[src/rtl/onewire_pkg.sv]
// Shared state encoding and default bus timing for the 1-Wire slave bit engine.
package onewire_pkg;

  typedef enum logic [2:0] {
    IDLE,
    SLOT,
    WAIT_HIGH,
    PRES_WAIT,
    PRES_LOW,
    PRES_REL
  } onewire_slave_state_t;

  localparam int unsigned DEF_CLKS_PER_US = 50;
  localparam int unsigned DEF_T_SAMPLE_US = 30;
  localparam int unsigned DEF_T_RESET_US  = 480;
  localparam int unsigned DEF_T_PDH_US    = 30;
  localparam int unsigned DEF_T_PDL_US    = 120;

endpackage

[src/rtl/onewire_us_tick.sv]
// Microsecond prescaler; clr realigns the tick phase to a timing restart.
module onewire_us_tick #(
  parameter int unsigned CLKS_PER_US = 50
) (
  input  logic clk,
  input  logic rst_n,
  input  logic clr,
  output logic tick
);

  localparam int unsigned W = (CLKS_PER_US > 1) ? $clog2(CLKS_PER_US) : 1;
  localparam logic [W-1:0] LAST = W'(CLKS_PER_US - 1);

  logic [W-1:0] count;

  always_ff @(posedge clk or negedge rst_n) begin
    if (!rst_n) begin
      count <= '0;
    end else if (clr || count == LAST) begin
      count <= '0;
    end else begin
      count <= count + 1'b1;
    end
  end

  assign tick = (count == LAST) && !clr;

endmodule

[src/rtl/onewire_slave_bit.sv]
// 1-Wire slave bit layer: write-slot sampling, read-slot drive, reset detect and presence pulse.
module onewire_slave_bit
  import onewire_pkg::*;
#(
  parameter int unsigned CLKS_PER_US = DEF_CLKS_PER_US,
  parameter int unsigned T_SAMPLE_US = DEF_T_SAMPLE_US,
  parameter int unsigned T_RESET_US  = DEF_T_RESET_US,
  parameter int unsigned T_PDH_US    = DEF_T_PDH_US,
  parameter int unsigned T_PDL_US    = DEF_T_PDL_US
) (
  input  logic clk,
  input  logic rst_n,
  input  logic dq_in,
  output logic dq_out_en,
  input  logic mode,
  input  logic tx_bit,
  input  logic tx_valid,
  output logic tx_done,
  output logic rx_bit,
  output logic rx_valid,
  output logic reset_det,
  output logic busy
);

  localparam int unsigned CW = $clog2(T_RESET_US + 1);
  localparam logic [CW-1:0] C_SAMPLE = CW'(T_SAMPLE_US);
  localparam logic [CW-1:0] C_RESET  = CW'(T_RESET_US);
  localparam logic [CW-1:0] C_PDH    = CW'(T_PDH_US);
  localparam logic [CW-1:0] C_PDL    = CW'(T_PDL_US);

  onewire_slave_state_t state;
  logic [CW-1:0] cnt;
  logic sync1, sync2, sync3;
  logic fall;
  logic restart;
  logic tick;
  logic mode_q;
  logic slot_tx;

  always_ff @(posedge clk or negedge rst_n) begin
    if (!rst_n) begin
      sync1 <= 1'b1;
      sync2 <= 1'b1;
      sync3 <= 1'b1;
    end else begin
      sync1 <= dq_in;
      sync2 <= sync1;
      sync3 <= sync2;
    end
  end

  assign fall = sync3 & ~sync2;

  // Every point that zeroes the us counter also realigns the prescaler phase.
  always_comb begin
    restart = 1'b0;
    case (state)
      IDLE:      restart = fall;
      WAIT_HIGH: restart = sync2 && (cnt == C_RESET);
      PRES_WAIT: restart = (cnt == C_PDH);
      default:   restart = 1'b0;
    endcase
  end

  onewire_us_tick #(
    .CLKS_PER_US(CLKS_PER_US)
  ) u_tick (
    .clk  (clk),
    .rst_n(rst_n),
    .clr  (restart),
    .tick (tick)
  );

  always_ff @(posedge clk or negedge rst_n) begin
    if (!rst_n) begin
      state     <= IDLE;
      cnt       <= '0;
      mode_q    <= 1'b0;
      slot_tx   <= 1'b0;
      dq_out_en <= 1'b0;
      rx_bit    <= 1'b0;
      rx_valid  <= 1'b0;
      tx_done   <= 1'b0;
      reset_det <= 1'b0;
    end else begin
      rx_valid  <= 1'b0;
      tx_done   <= 1'b0;
      reset_det <= 1'b0;

      if (restart) begin
        cnt <= '0;
      end else if (tick && cnt != C_RESET) begin
        cnt <= cnt + 1'b1;
      end

      case (state)
        IDLE: begin
          dq_out_en <= 1'b0;
          if (fall) begin
            state     <= SLOT;
            mode_q    <= mode;
            slot_tx   <= mode & tx_valid;
            dq_out_en <= mode & tx_valid & ~tx_bit;
          end
        end
        SLOT: begin
          if (cnt == C_SAMPLE) begin
            state     <= WAIT_HIGH;
            dq_out_en <= 1'b0;
            if (!mode_q) begin
              rx_bit   <= sync2;
              rx_valid <= 1'b1;
            end else if (slot_tx && tx_valid) begin
              tx_done <= 1'b1;
            end
          end else begin
            // Withdrawing tx_valid mid-slot releases the line and forfeits tx_done.
            dq_out_en <= mode_q & tx_valid & ~tx_bit;
            slot_tx   <= slot_tx & tx_valid;
          end
        end
        WAIT_HIGH: begin
          // Level test: the master may already have released while SLOT ran on.
          if (sync2) begin
            if (cnt == C_RESET) begin
              state     <= PRES_WAIT;
              reset_det <= 1'b1;
            end else begin
              state <= IDLE;
            end
          end
        end
        PRES_WAIT: begin
          if (cnt == C_PDH) begin
            state     <= PRES_LOW;
            dq_out_en <= 1'b1;
          end
        end
        PRES_LOW: begin
          if (cnt == C_PDL) begin
            state     <= PRES_REL;
            dq_out_en <= 1'b0;
          end
        end
        PRES_REL: begin
          dq_out_en <= 1'b0;
          if (sync2) begin
            state <= IDLE;
          end
        end
        default: begin
          state     <= IDLE;
          dq_out_en <= 1'b0;
        end
      endcase
    end
  end

  assign busy = (state != IDLE);

endmodule

[config.mk]
export PLATFORM = ihp-sg13g2
export DESIGN_NAME = onewire_slave_bit
export DESIGN_NICKNAME = d
export VERILOG_FILES = /design/src/rtl/onewire_pkg.sv /design/src/rtl/onewire_us_tick.sv /design/src/rtl/onewire_slave_bit.sv
export SDC_FILE = /design/constraint.sdc
export NUM_CORES = 1
export LEC_CHECK = 0
export BUFFER_PORTS_ARGS = -buffer_cell sg13g2_buf_4
export CAP_MARGIN = 20
export CORE_MARGIN = 30
export CORE_UTILIZATION = 45
export CTS_CLUSTER_DIAMETER = 30
export CTS_CLUSTER_SIZE = 4
export DETAILED_ROUTE_END_ITERATION = 7
export SLEW_MARGIN = 30
export SYNTH_ARGS = -nofsm -noshare
export SYNTH_HDL_FRONTEND = slang
export SYNTH_SLANG_ARGS = --single-unit
[constraint.sdc]
create_clock -name clk -period 1.6 [get_ports clk]
set_input_delay 0.16 -clock clk [delete_from_list [all_inputs] [get_ports clk]]
set_output_delay 0.16 -clock clk [all_outputs]
set_load 0.05 [all_outputs]
[ihp-sg13g2_excerpts/config.mk]
# Some lines of ihp-sg13g2/config.mk
# A value set with ?= is a default, which the design's own settings replace.
export DONT_USE_CELLS += \
sg13g2_lgcp_1 \
sg13g2_sighold \
sg13g2_slgcp_1 \
sg13g2_dfrbp_2
export IO_PLACER_V ?= Metal2
export IO_PLACER_H ?= Metal3
export MIN_ROUTING_LAYER    ?= Metal2
export MAX_ROUTING_LAYER    ?= Metal5
[ihp-sg13g2_excerpts/tech.lef]
# Some lines of ihp-sg13g2/lef/sg13g2_tech.lef
LAYER Metal1
  TYPE ROUTING ;
  DIRECTION HORIZONTAL ;
  PITCH 0.42 ;
  WIDTH 0.16 ;
END Metal1
LAYER Metal2
  TYPE ROUTING ;
  DIRECTION VERTICAL ;
  PITCH 0.48 ;
  WIDTH 0.20 ;
END Metal2
LAYER Metal3
  TYPE ROUTING ;
  DIRECTION HORIZONTAL ;
  PITCH 0.42 ;
  WIDTH 0.20 ;
END Metal3
LAYER Metal4
  TYPE ROUTING ;
  DIRECTION VERTICAL ;
  PITCH 0.48 ;
  WIDTH 0.20 ;
END Metal4
LAYER Metal5
  TYPE ROUTING ;
  DIRECTION HORIZONTAL ;
  PITCH 0.42 ;
  WIDTH 0.20 ;
END Metal5
# Some lines of ihp-sg13g2/lef/sg13g2_stdcell.lef
SITE CoreSite
  CLASS CORE ;
  SIZE 0.48 BY 3.78 ;
END CoreSite
[ihp-sg13g2_excerpts/setRC.tcl]
# Some lines of ihp-sg13g2/setRC.tcl
# Resistance in kohm and capacitance in pF, per um of wire. Final timing uses extracted values instead.
set_layer_rc -layer Metal2 -resistance 2.53519E-03 -capacitance 1.69121E-04
set_layer_rc -layer Metal3 -resistance 1.54329E-03 -capacitance 1.82832E-04
set_layer_rc -layer Metal4 -resistance 6.31424E-04 -capacitance 1.66454E-04
set_layer_rc -layer Metal5 -resistance 6.84051E-04 -capacitance 8.57431E-05
set_wire_rc -signal -resistance 2.07259E-03 -capacitance 1.73072E-04
set_wire_rc -clock -resistance 2.48603E-03 -capacitance 1.44812E-04
[ihp-sg13g2_excerpts/cells.lib]
/* An excerpt, not the whole library; the values are those that the flow read. It holds, for a
   selection of cell families, the type with the most instances after synthesis. It also covers part
   of the worst setup path after synthesis. Delay tables are given for some arcs of that path. The
   other tables are samples, cut to their first index points. Other cells, attributes and tables are
   omitted. */
/* ihp-sg13g2/lib/sg13g2_stdcell_typ_1p20V_25C.lib */
library (sg13g2_stdcell_typ_1p20V_25C) {
  delay_model : table_lookup;
  capacitive_load_unit (1,pf);
  leakage_power_unit : "1pW";
  time_unit : "1ns";
  voltage_unit : "1V";
  nom_temperature : 25;
  nom_voltage : 1.2;
  operating_conditions (sg13g2_stdcell_typ_1p20V_25C) {
    process : 1;
    temperature : 25;
    voltage : 1.2;
  }
  power_lut_template (POWER_7x7ds1) {
    variable_1 : input_transition_time;
    variable_2 : total_output_net_capacitance;
  }
  lu_table_template (TIMING_DELAY_7x7ds1) {
    variable_1 : input_net_transition;
    variable_2 : total_output_net_capacitance;
  }
  power_lut_template (passive_POWER_7x1ds1) {
    variable_1 : input_transition_time;
  }
  cell (sg13g2_and2_1) {
    area : 9.072;
    pin (X) {
      direction : "output";
      function : "(A*B)";
      max_capacitance : 0.3;
      timing () {
        related_pin : "B";
        timing_sense : positive_unate;
        timing_type : combinational;
        cell_rise (TIMING_DELAY_7x7ds1) {
          index_1 ("0.0186, 0.0966, 0.174, 0.3294, 0.6408, 1.263, 2.5074");
          index_2 ("0.001, 0.0234, 0.039, 0.0648, 0.108, 0.18, 0.3");
          values ( \
            "0.0708644, 0.139707, 0.183297, 0.254913, 0.374553, 0.573992, 0.906072", \
            "0.101782, 0.171414, 0.21506, 0.286705, 0.406499, 0.60576, 0.938076", \
            "0.12286, 0.19369, 0.237393, 0.309169, 0.428788, 0.628273, 0.960245", \
            "0.153264, 0.226618, 0.270243, 0.341977, 0.461873, 0.661303, 0.993491", \
            "0.194895, 0.275986, 0.319144, 0.390797, 0.510158, 0.709518, 1.04161", \
            "0.249501, 0.343695, 0.388548, 0.460117, 0.57928, 0.778562, 1.11102", \
            "0.321032, 0.436225, 0.485923, 0.559083, 0.679413, 0.879465, 1.2122" \
          );
        }
      }
    }
    pin (A) {
      direction : "input";
      capacitance : 0.00254256;
      rise_capacitance : 0.00254437;
      fall_capacitance : 0.00254074;
    }
    pin (B) {
      direction : "input";
      capacitance : 0.00253612;
      rise_capacitance : 0.0025895;
      fall_capacitance : 0.00248274;
    }
  }
  cell (sg13g2_buf_8) {
    area : 23.5872;
    pin (X) {
      direction : "output";
      function : "A";
      max_capacitance : 2.4;
      timing () {
        related_pin : "A";
        timing_sense : positive_unate;
        timing_type : combinational;
        cell_rise (TIMING_DELAY_7x7ds1) {
          index_1 ("0.0186, 0.0966, 0.174, 0.3294, 0.6408, 1.263, 2.5074");
          index_2 ("0.001, 0.1872, 0.312, 0.5184, 0.864, 1.44, 2.4");
          values ( \
            "0.0558704, 0.128711, 0.172578, 0.244419, 0.365035, 0.565099, 0.898737", \
            "0.0936785, 0.167695, 0.211413, 0.283443, 0.403843, 0.604508, 0.938082", \
            "0.118276, 0.194256, 0.23788, 0.309986, 0.430223, 0.630608, 0.964049", \
            "0.153844, 0.234287, 0.277558, 0.348997, 0.468887, 0.668695, 1.00243", \
            "0.202884, 0.292883, 0.335451, 0.406911, 0.526009, 0.725633, 1.05896", \
            "0.269509, 0.377137, 0.419155, 0.489546, 0.608051, 0.806617, 1.13888", \
            "0.359444, 0.487487, 0.536873, 0.606497, 0.725066, 0.923544, 1.25452" \
          );
        }
      }
    }
    pin (A) {
      direction : "input";
      capacitance : 0.00856578;
      rise_capacitance : 0.00870885;
      fall_capacitance : 0.00842272;
    }
  }
  cell (sg13g2_dfrbpq_1) {
    area : 48.9888;
    cell_leakage_power : 510.516;
    pin (Q) {
      direction : "output";
      function : "IQ";
      max_capacitance : 0.3;
      timing () {
        related_pin : "CLK";
        timing_sense : non_unate;
        timing_type : rising_edge;
        cell_rise (TIMING_DELAY_7x7ds1) {
          index_1 ("0.0186, 0.0966, 0.174, 0.3294, 0.6408, 1.263, 2.5074");
          index_2 ("0.001, 0.0234, 0.039, 0.0648, 0.108, 0.18, 0.3");
          values ( \
            "0.156312, 0.221556, 0.264872, 0.336742, 0.456284, 0.655461, 0.98727", \
            "0.193883, 0.259702, 0.303134, 0.374646, 0.494267, 0.693571, 1.02603", \
            "0.219552, 0.28525, 0.328671, 0.400172, 0.519756, 0.718981, 1.05283", \
            "0.258003, 0.323679, 0.367198, 0.438686, 0.558207, 0.75734, 1.0894", \
            "0.313349, 0.378983, 0.422406, 0.494019, 0.613563, 0.812697, 1.14462", \
            "0.389671, 0.455303, 0.498808, 0.570266, 0.689911, 0.889149, 1.22102", \
            "0.492522, 0.55849, 0.601935, 0.673454, 0.793027, 0.992345, 1.32417" \
          );
        }
      }
    }
    pin (CLK) {
      direction : "input";
      capacitance : 0.00276968;
      rise_capacitance : 0.00296935;
      fall_capacitance : 0.00253673;
      internal_power () {
        rise_power (passive_POWER_7x1ds1) {
          index_1 ("0.0186, 0.0966");
          values ( \
            "0.0110468, 0.0106605" \
          );
        }
      }
    }
    pin (D) {
      direction : "input";
      capacitance : 0.00141962;
      rise_capacitance : 0.00140953;
      fall_capacitance : 0.00142972;
    }
    pin (RESET_B) {
      direction : "input";
      capacitance : 0.00508666;
      rise_capacitance : 0.00509659;
      fall_capacitance : 0.00507838;
    }
    ff (IQ,IQN) {
      clear : "RESET_B'";
      clocked_on : "CLK";
      next_state : "D";
    }
  }
  cell (sg13g2_inv_1) {
    area : 5.4432;
    cell_leakage_power : 63.0032;
    pin (Y) {
      direction : "output";
      function : "!(A)";
      max_capacitance : 0.3;
    }
    pin (A) {
      direction : "input";
      capacitance : 0.00286745;
      rise_capacitance : 0.0029192;
      fall_capacitance : 0.00281571;
    }
  }
  cell (sg13g2_nand2_1) {
    area : 7.2576;
    cell_leakage_power : 81.2456;
    pin (Y) {
      direction : "output";
      function : "!(A*B)";
      max_capacitance : 0.3;
    }
    pin (A) {
      direction : "input";
      capacitance : 0.00288593;
      rise_capacitance : 0.00292764;
      fall_capacitance : 0.00284422;
    }
    pin (B) {
      direction : "input";
      capacitance : 0.00297812;
      rise_capacitance : 0.00309603;
      fall_capacitance : 0.0028602;
    }
  }
  cell (sg13g2_nor2_2) {
    area : 10.8864;
    cell_leakage_power : 165.861;
    pin (Y) {
      direction : "output";
      function : "!(A+B)";
      max_capacitance : 0.3;
    }
    pin (A) {
      direction : "input";
      capacitance : 0.00580332;
      rise_capacitance : 0.0057576;
      fall_capacitance : 0.00584904;
    }
    pin (B) {
      direction : "input";
      capacitance : 0.00560432;
      rise_capacitance : 0.00575112;
      fall_capacitance : 0.00545751;
    }
  }
  cell (sg13g2_xor2_1) {
    area : 14.5152;
    cell_leakage_power : 184.817;
    pin (X) {
      direction : "output";
      function : "(A^B)";
      max_capacitance : 0.3;
      internal_power () {
        related_pin : "B";
        rise_power (POWER_7x7ds1) {
          index_1 ("0.0186, 0.0966, 0.174");
          index_2 ("0.001, 0.0234");
          values ( \
            "0.00742155, 0.00698425", \
            "0.00669373, 0.00663575", \
            "0.00653117, 0.00655329" \
          );
        }
      }
    }
    pin (A) {
      direction : "input";
      capacitance : 0.00574527;
      rise_capacitance : 0.00581365;
      fall_capacitance : 0.00567688;
    }
    pin (B) {
      direction : "input";
      capacitance : 0.00513561;
      rise_capacitance : 0.00521677;
      fall_capacitance : 0.00505445;
    }
  }
}
The excerpt's cells in the synthesized netlist
Cells by type
  dfrbpq_1: count 28, area of all instances 1371.7 um^2
  nand2_1: count 12, area of all instances 87.1 um^2
  xor2_1: count 10, area of all instances 145.2 um^2
  nor2_2: count 10, area of all instances 108.9 um^2
  inv_1: count 7, area of all instances 38.1 um^2
  and2_1: count 6, area of all instances 54.4 um^2
  buf_8: count 2, area of all instances 47.2 um^2
  other types (21): count 76, area of all instances 829.1 um^2
  all cells: count 151, area of all instances 2681.6 um^2

Cell delays on the worst setup path before layout
OpenSTA, ideal clock, no wires.
Launch
  kind: flip-flop to flip-flop
  launch clock arrival: 0.0000 ns
Arcs
  dfrbpq_1: arc CLK -> Q, edge in and out rise -> rise, input transition 0.0000 ns, fanout 1, load capacitance 0.0087 pF, cell delay 0.1698 ns, arrival at the output 0.1698 ns
  buf_8: arc A -> X, edge in and out rise -> rise, input transition 0.0467 ns, fanout 9, load capacitance 0.0315 pF, cell delay 0.0815 ns, arrival at the output 0.2513 ns
  and2_1: arc B -> X, edge in and out rise -> rise, input transition 0.0303 ns, fanout 2, load capacitance 0.0057 pF, cell delay 0.0899 ns, arrival at the output 0.3412 ns
  and4_1: arc C -> X, edge in and out rise -> rise, input transition 0.0385 ns, fanout 4, load capacitance 0.0142 pF, cell delay 0.1919 ns, arrival at the output 0.5330 ns
  nor3_1: arc C -> Y, edge in and out rise -> fall, input transition 0.0818 ns, fanout 3, load capacitance 0.0086 pF, cell delay 0.0658 ns, arrival at the output 0.5989 ns
  nor4_1: arc A -> Y, edge in and out fall -> rise, input transition 0.0495 ns, fanout 1, load capacitance 0.0051 pF, cell delay 0.1747 ns, arrival at the output 0.7736 ns
  mux2_1: arc S -> X, edge in and out rise -> fall, input transition 0.1501 ns, fanout 1, load capacitance 0.0014 pF, cell delay 0.1880 ns, arrival at the output 0.9616 ns
At the end point
  data arrival time: 0.9616 ns
  data required time: 1.4780 ns
  setup slack: 0.5164 ns

==> key figures <==
Global routing
  • Gr usage total: ~3.0%
  • Congestion Overflow GR: 0
  • Vias in the first global route: 1,080
  • Antenna violations before repair: 0
  • Largest net degree at the start of global routing: 9
  • First-pass GRT wire length: 6.58 mm

Critical path
  • Worst setup SP type: flip-flop
  • Flop2flop setup slack: 0.31 ns
  • Crit path max-delay cell type: dfrbpq_1
  • CP dominant cell by count: buf_1
  • Worst-path cell chain: buf_1 -> nor2_1 -> nand2_1 -> nor3_2 -> nand3b_1 -> buf_1 -> nor3_1
  • Worst Path Max Fanout: 8
  • RR Startpoint: state[2]$_DFFE_PN0P_
  • Crit path kind: reg -> reg
  • Crit path capture type: flip-flop
  • RR Endpoint: u_tick.count[4]$_DFF_PN0_
  • Critical path arrival: 1.35 ns
  • Worst path max stage delay: about 0.23 ns
  • Worst EP required: 1.66 ns
  • Reg2reg path depth: 7

Clock tree
  • Clk Latency, worst-skew pair: roughly 0.19 ns
  • Clock Path Buffers: 2
  • Postcts setup bufs: 0
  • H-Tree Depth: 2
  • Cts repair resizes: 0
  • Reg clk slew, reported paths: 0.05 ns
  • Root Buffer: buf_4
  • CTS Buf Count: 5
  • Hold-fix buffer count after cts: 0
  • CTS tree: built
  • Sink Count: 28

Logic synthesis
  • Post-synth top flop: dfrbpq_1
  • Mean Syn Cell Area: 17.8 sq um
  • Syn. warnings: 1
  • Synth cell types: 28
  • Cell area after synthesis: ~2700 sq um
  • Sequential share of the synthesized area: 51.2%
  • Synth Instances: 151
  • Mapped Nets: about 160
  • Synth Register Bits: 28

STA
  • Slew Limit Fails: 0
  • Final setup TNS: 0 ns
  • Setup ws final: 0.310 ns
  • Max-fanout violation count: 0
  • Tightest Pin Transition: 0.362 ns
  • Unrepaired setup endpoints after global routing: no
  • Final Setup Violations: 0
  • Period utilization: around four fifths
  • Worst hold slack: 0.0778 ns
  • Maximum clock frequency: 0.775 GHz
  • Min Tclk post-route: 1.29 ns
  • Worst slew margin: 85.6%
  • Clock Skews: 0.00305 ns
  • Final Hold Viols: 0

Route
  • Wire length per cell: 23.1 um
  • Post-route DRC: 0
  • Drt pass-1 iters: 4
  • Routed Antenna Nets: 0
  • DR vias: ~1,100
  • Detailed-route vias per instance: slightly above 6
  • Iter 0 DRT Violations: 77
  • Post-Route WL: 3.97 mm

Layout
  • Register area: approximately 1400 sq um
  • Fillers: 338
  • Share of cells above drive strength 1: 16.9%
  • Diodes inserted: 0
  • Synth-to-layout area growth: 7.31%
  • Nets: 180
  • Multi-input gate area: roughly 1200 sq um

Place
  • Gp weighted congestion: 0.479
  • DP Wirelength: 3.07 mm
  • Setup slack at placement: 0.324 ns
  • PortBufs: 11

Status
  • Outcome: finished clean

Flow run
  • Max-cap violations: 0

Pwr
  • Peak supply drop: approximately 2800 uV
  • PwrDens: 592 nW/um^2
  • Leak: 196 nW

Floorplan
  • Die height: approximately 140 um
  • Rows: 20
  • Die ar.: 18,800 sq um
  • Initial Util: a little under half
  • Well-Tap Cells: 0
  • DIE WIDTH: 137 um
  • # IOs: 12
  • Core Area: 5810 sq um

Worst hold path
  • Hold Path End: sync1$_DFF_PN1_
  • Worst Hold Class: in -> reg
  • Hold Crit Start: dq_in
  • Worst Hold Depth: 2
-- routing by layer --
| layer | global-route usage [%] | vias to the layer above | routed length, um |
|---|---|---|---|
| Metal5 | 0 | - | 0 |
| Metal4 | 0.0709 | 0 | 61 |
| Metal2 | 7.68 | 472 | 2270 |
| Metal1 | - | 576 | - |
| Metal3 | 4.52 | 15 | 1630 |
-- cell type report --
| type | instances | area share, % |
|---|---|---|
| multi-input combinational | 111 | 40.4 |
| clock buffer | 5 | 2.52 |
| timing repair buffer | 21 | 8.07 |
| inverter | 7 | 1.32 |
| sequential | 28 | 47.7 |
-- cells in the final DEF (no fill, tap or decap) --
cell and count:
dfrbpq_1 28, buf_4 16, nand2_1 12, nor2_1 10, xor2_1 10, nor2_2 10, buf_1 10, nor3_1 9
nand4_1 9, inv_1 7, nor2b_1 7, and2_1 6, o21ai_1 6, xnor2_1 5, nand3_1 5, nand2b_1 4
or2_1 3, a22oi_1 3, mux2_1 3, nor3_2 2, nor4_1 2, and4_1 1, nand3b_1 1, nor4_2 1
and3_1 1, or3_1 1
-- per-stage QoR --
stage	util, %	instance area (sq um)	instances	power [mW]
6_report	49.6	2880	172	1.70
5_1_grt	49.6	2880	172	1.77
4_1_cts	49.6	2880	172	1.72
3_5_place_dp	48.3	2810	167	1.46
3_3_place_gp	48.3	2810	167	1.45
2_1_floorplan	-	2680	151	1.39
-- flip-flops by register name (all words and copies together), names as in the netlist --
register	flops
cnt	9
dq_out_en	1
mode_q	1
reset_det	1
rx_bit	1
rx_valid	1
slot_tx	1
state	3
sync1	1
sync2	1
sync3	1
tx_done	1
u_tick.count	6
-- synthesized netlist by cell type (4+ instances only) --
| cell type | number | area (sq um) |
|---|---|---|
| inv_1 | 7 | 38.1 |
| xor2_1 | 10 | 145 |
| nor2_2 | 10 | 109 |
| nand2b_1 | 4 | 36.3 |
| nor3_1 | 9 | 81.6 |
| and2_1 | 6 | 54.4 |
| nand3_1 | 5 | 45.4 |
| nor2b_1 | 7 | 63.5 |
| dfrbpq_1 | 28 | 1370 |
| nor2_1 | 10 | 72.6 |
| o21ai_1 | 6 | 54.4 |
| nand4_1 | 9 | 98.0 |
| nand2_1 | 12 | 87.1 |
| xnor2_1 | 5 | 72.6 |
-- critical path: cells and delay by family (launching register included) --
family	cells	cell delay (ns)
and+or+nand+nor	5	0.57
DFF	1	0.23
buffers and inverters	2	0.37
-- worst max path at each step --
stage	startpoint	endpoint	cells past startpoint	slack, ns
floorplan	cnt[2]$_DFFE_PN0P_	state[0]$_DFFE_PN0P_	6	0.52
global placement	cnt[3]$_DFFE_PN0P_	u_tick.count[2]$_DFF_PN0_	6	0.34
detailed placement	cnt[3]$_DFFE_PN0P_	u_tick.count[4]$_DFF_PN0_	6	0.32
CTS	cnt[3]$_DFFE_PN0P_	u_tick.count[4]$_DFF_PN0_	6	0.31
global route	state[2]$_DFFE_PN0P_	u_tick.count[4]$_DFF_PN0_	7	0.18
finish	state[2]$_DFFE_PN0P_	u_tick.count[4]$_DFF_PN0_	7	0.31
-- where the power goes --
part	switching (mW)	internal, mW	total [mW]
clock	0.142	0.116	0.258
combinational	0.166	0.132	0.298
sequential	0.0702	1.08	1.15
total	0.378	1.33	1.70
-- cells by family after synthesis --
family | Yosys count | share of synthesized area, %
AND/OR/NAND/NOR | 84 | 30.0
flip-flops | 28 | 51.2
XOR/XNOR | 15 | 8.12
buffers and inverters | 12 | 5.48
AO/OA/AOI/OAI | 9 | 3.24
multiplexers | 3 | 2.03
No activity file was read; power rests on OpenSTA's default activity.
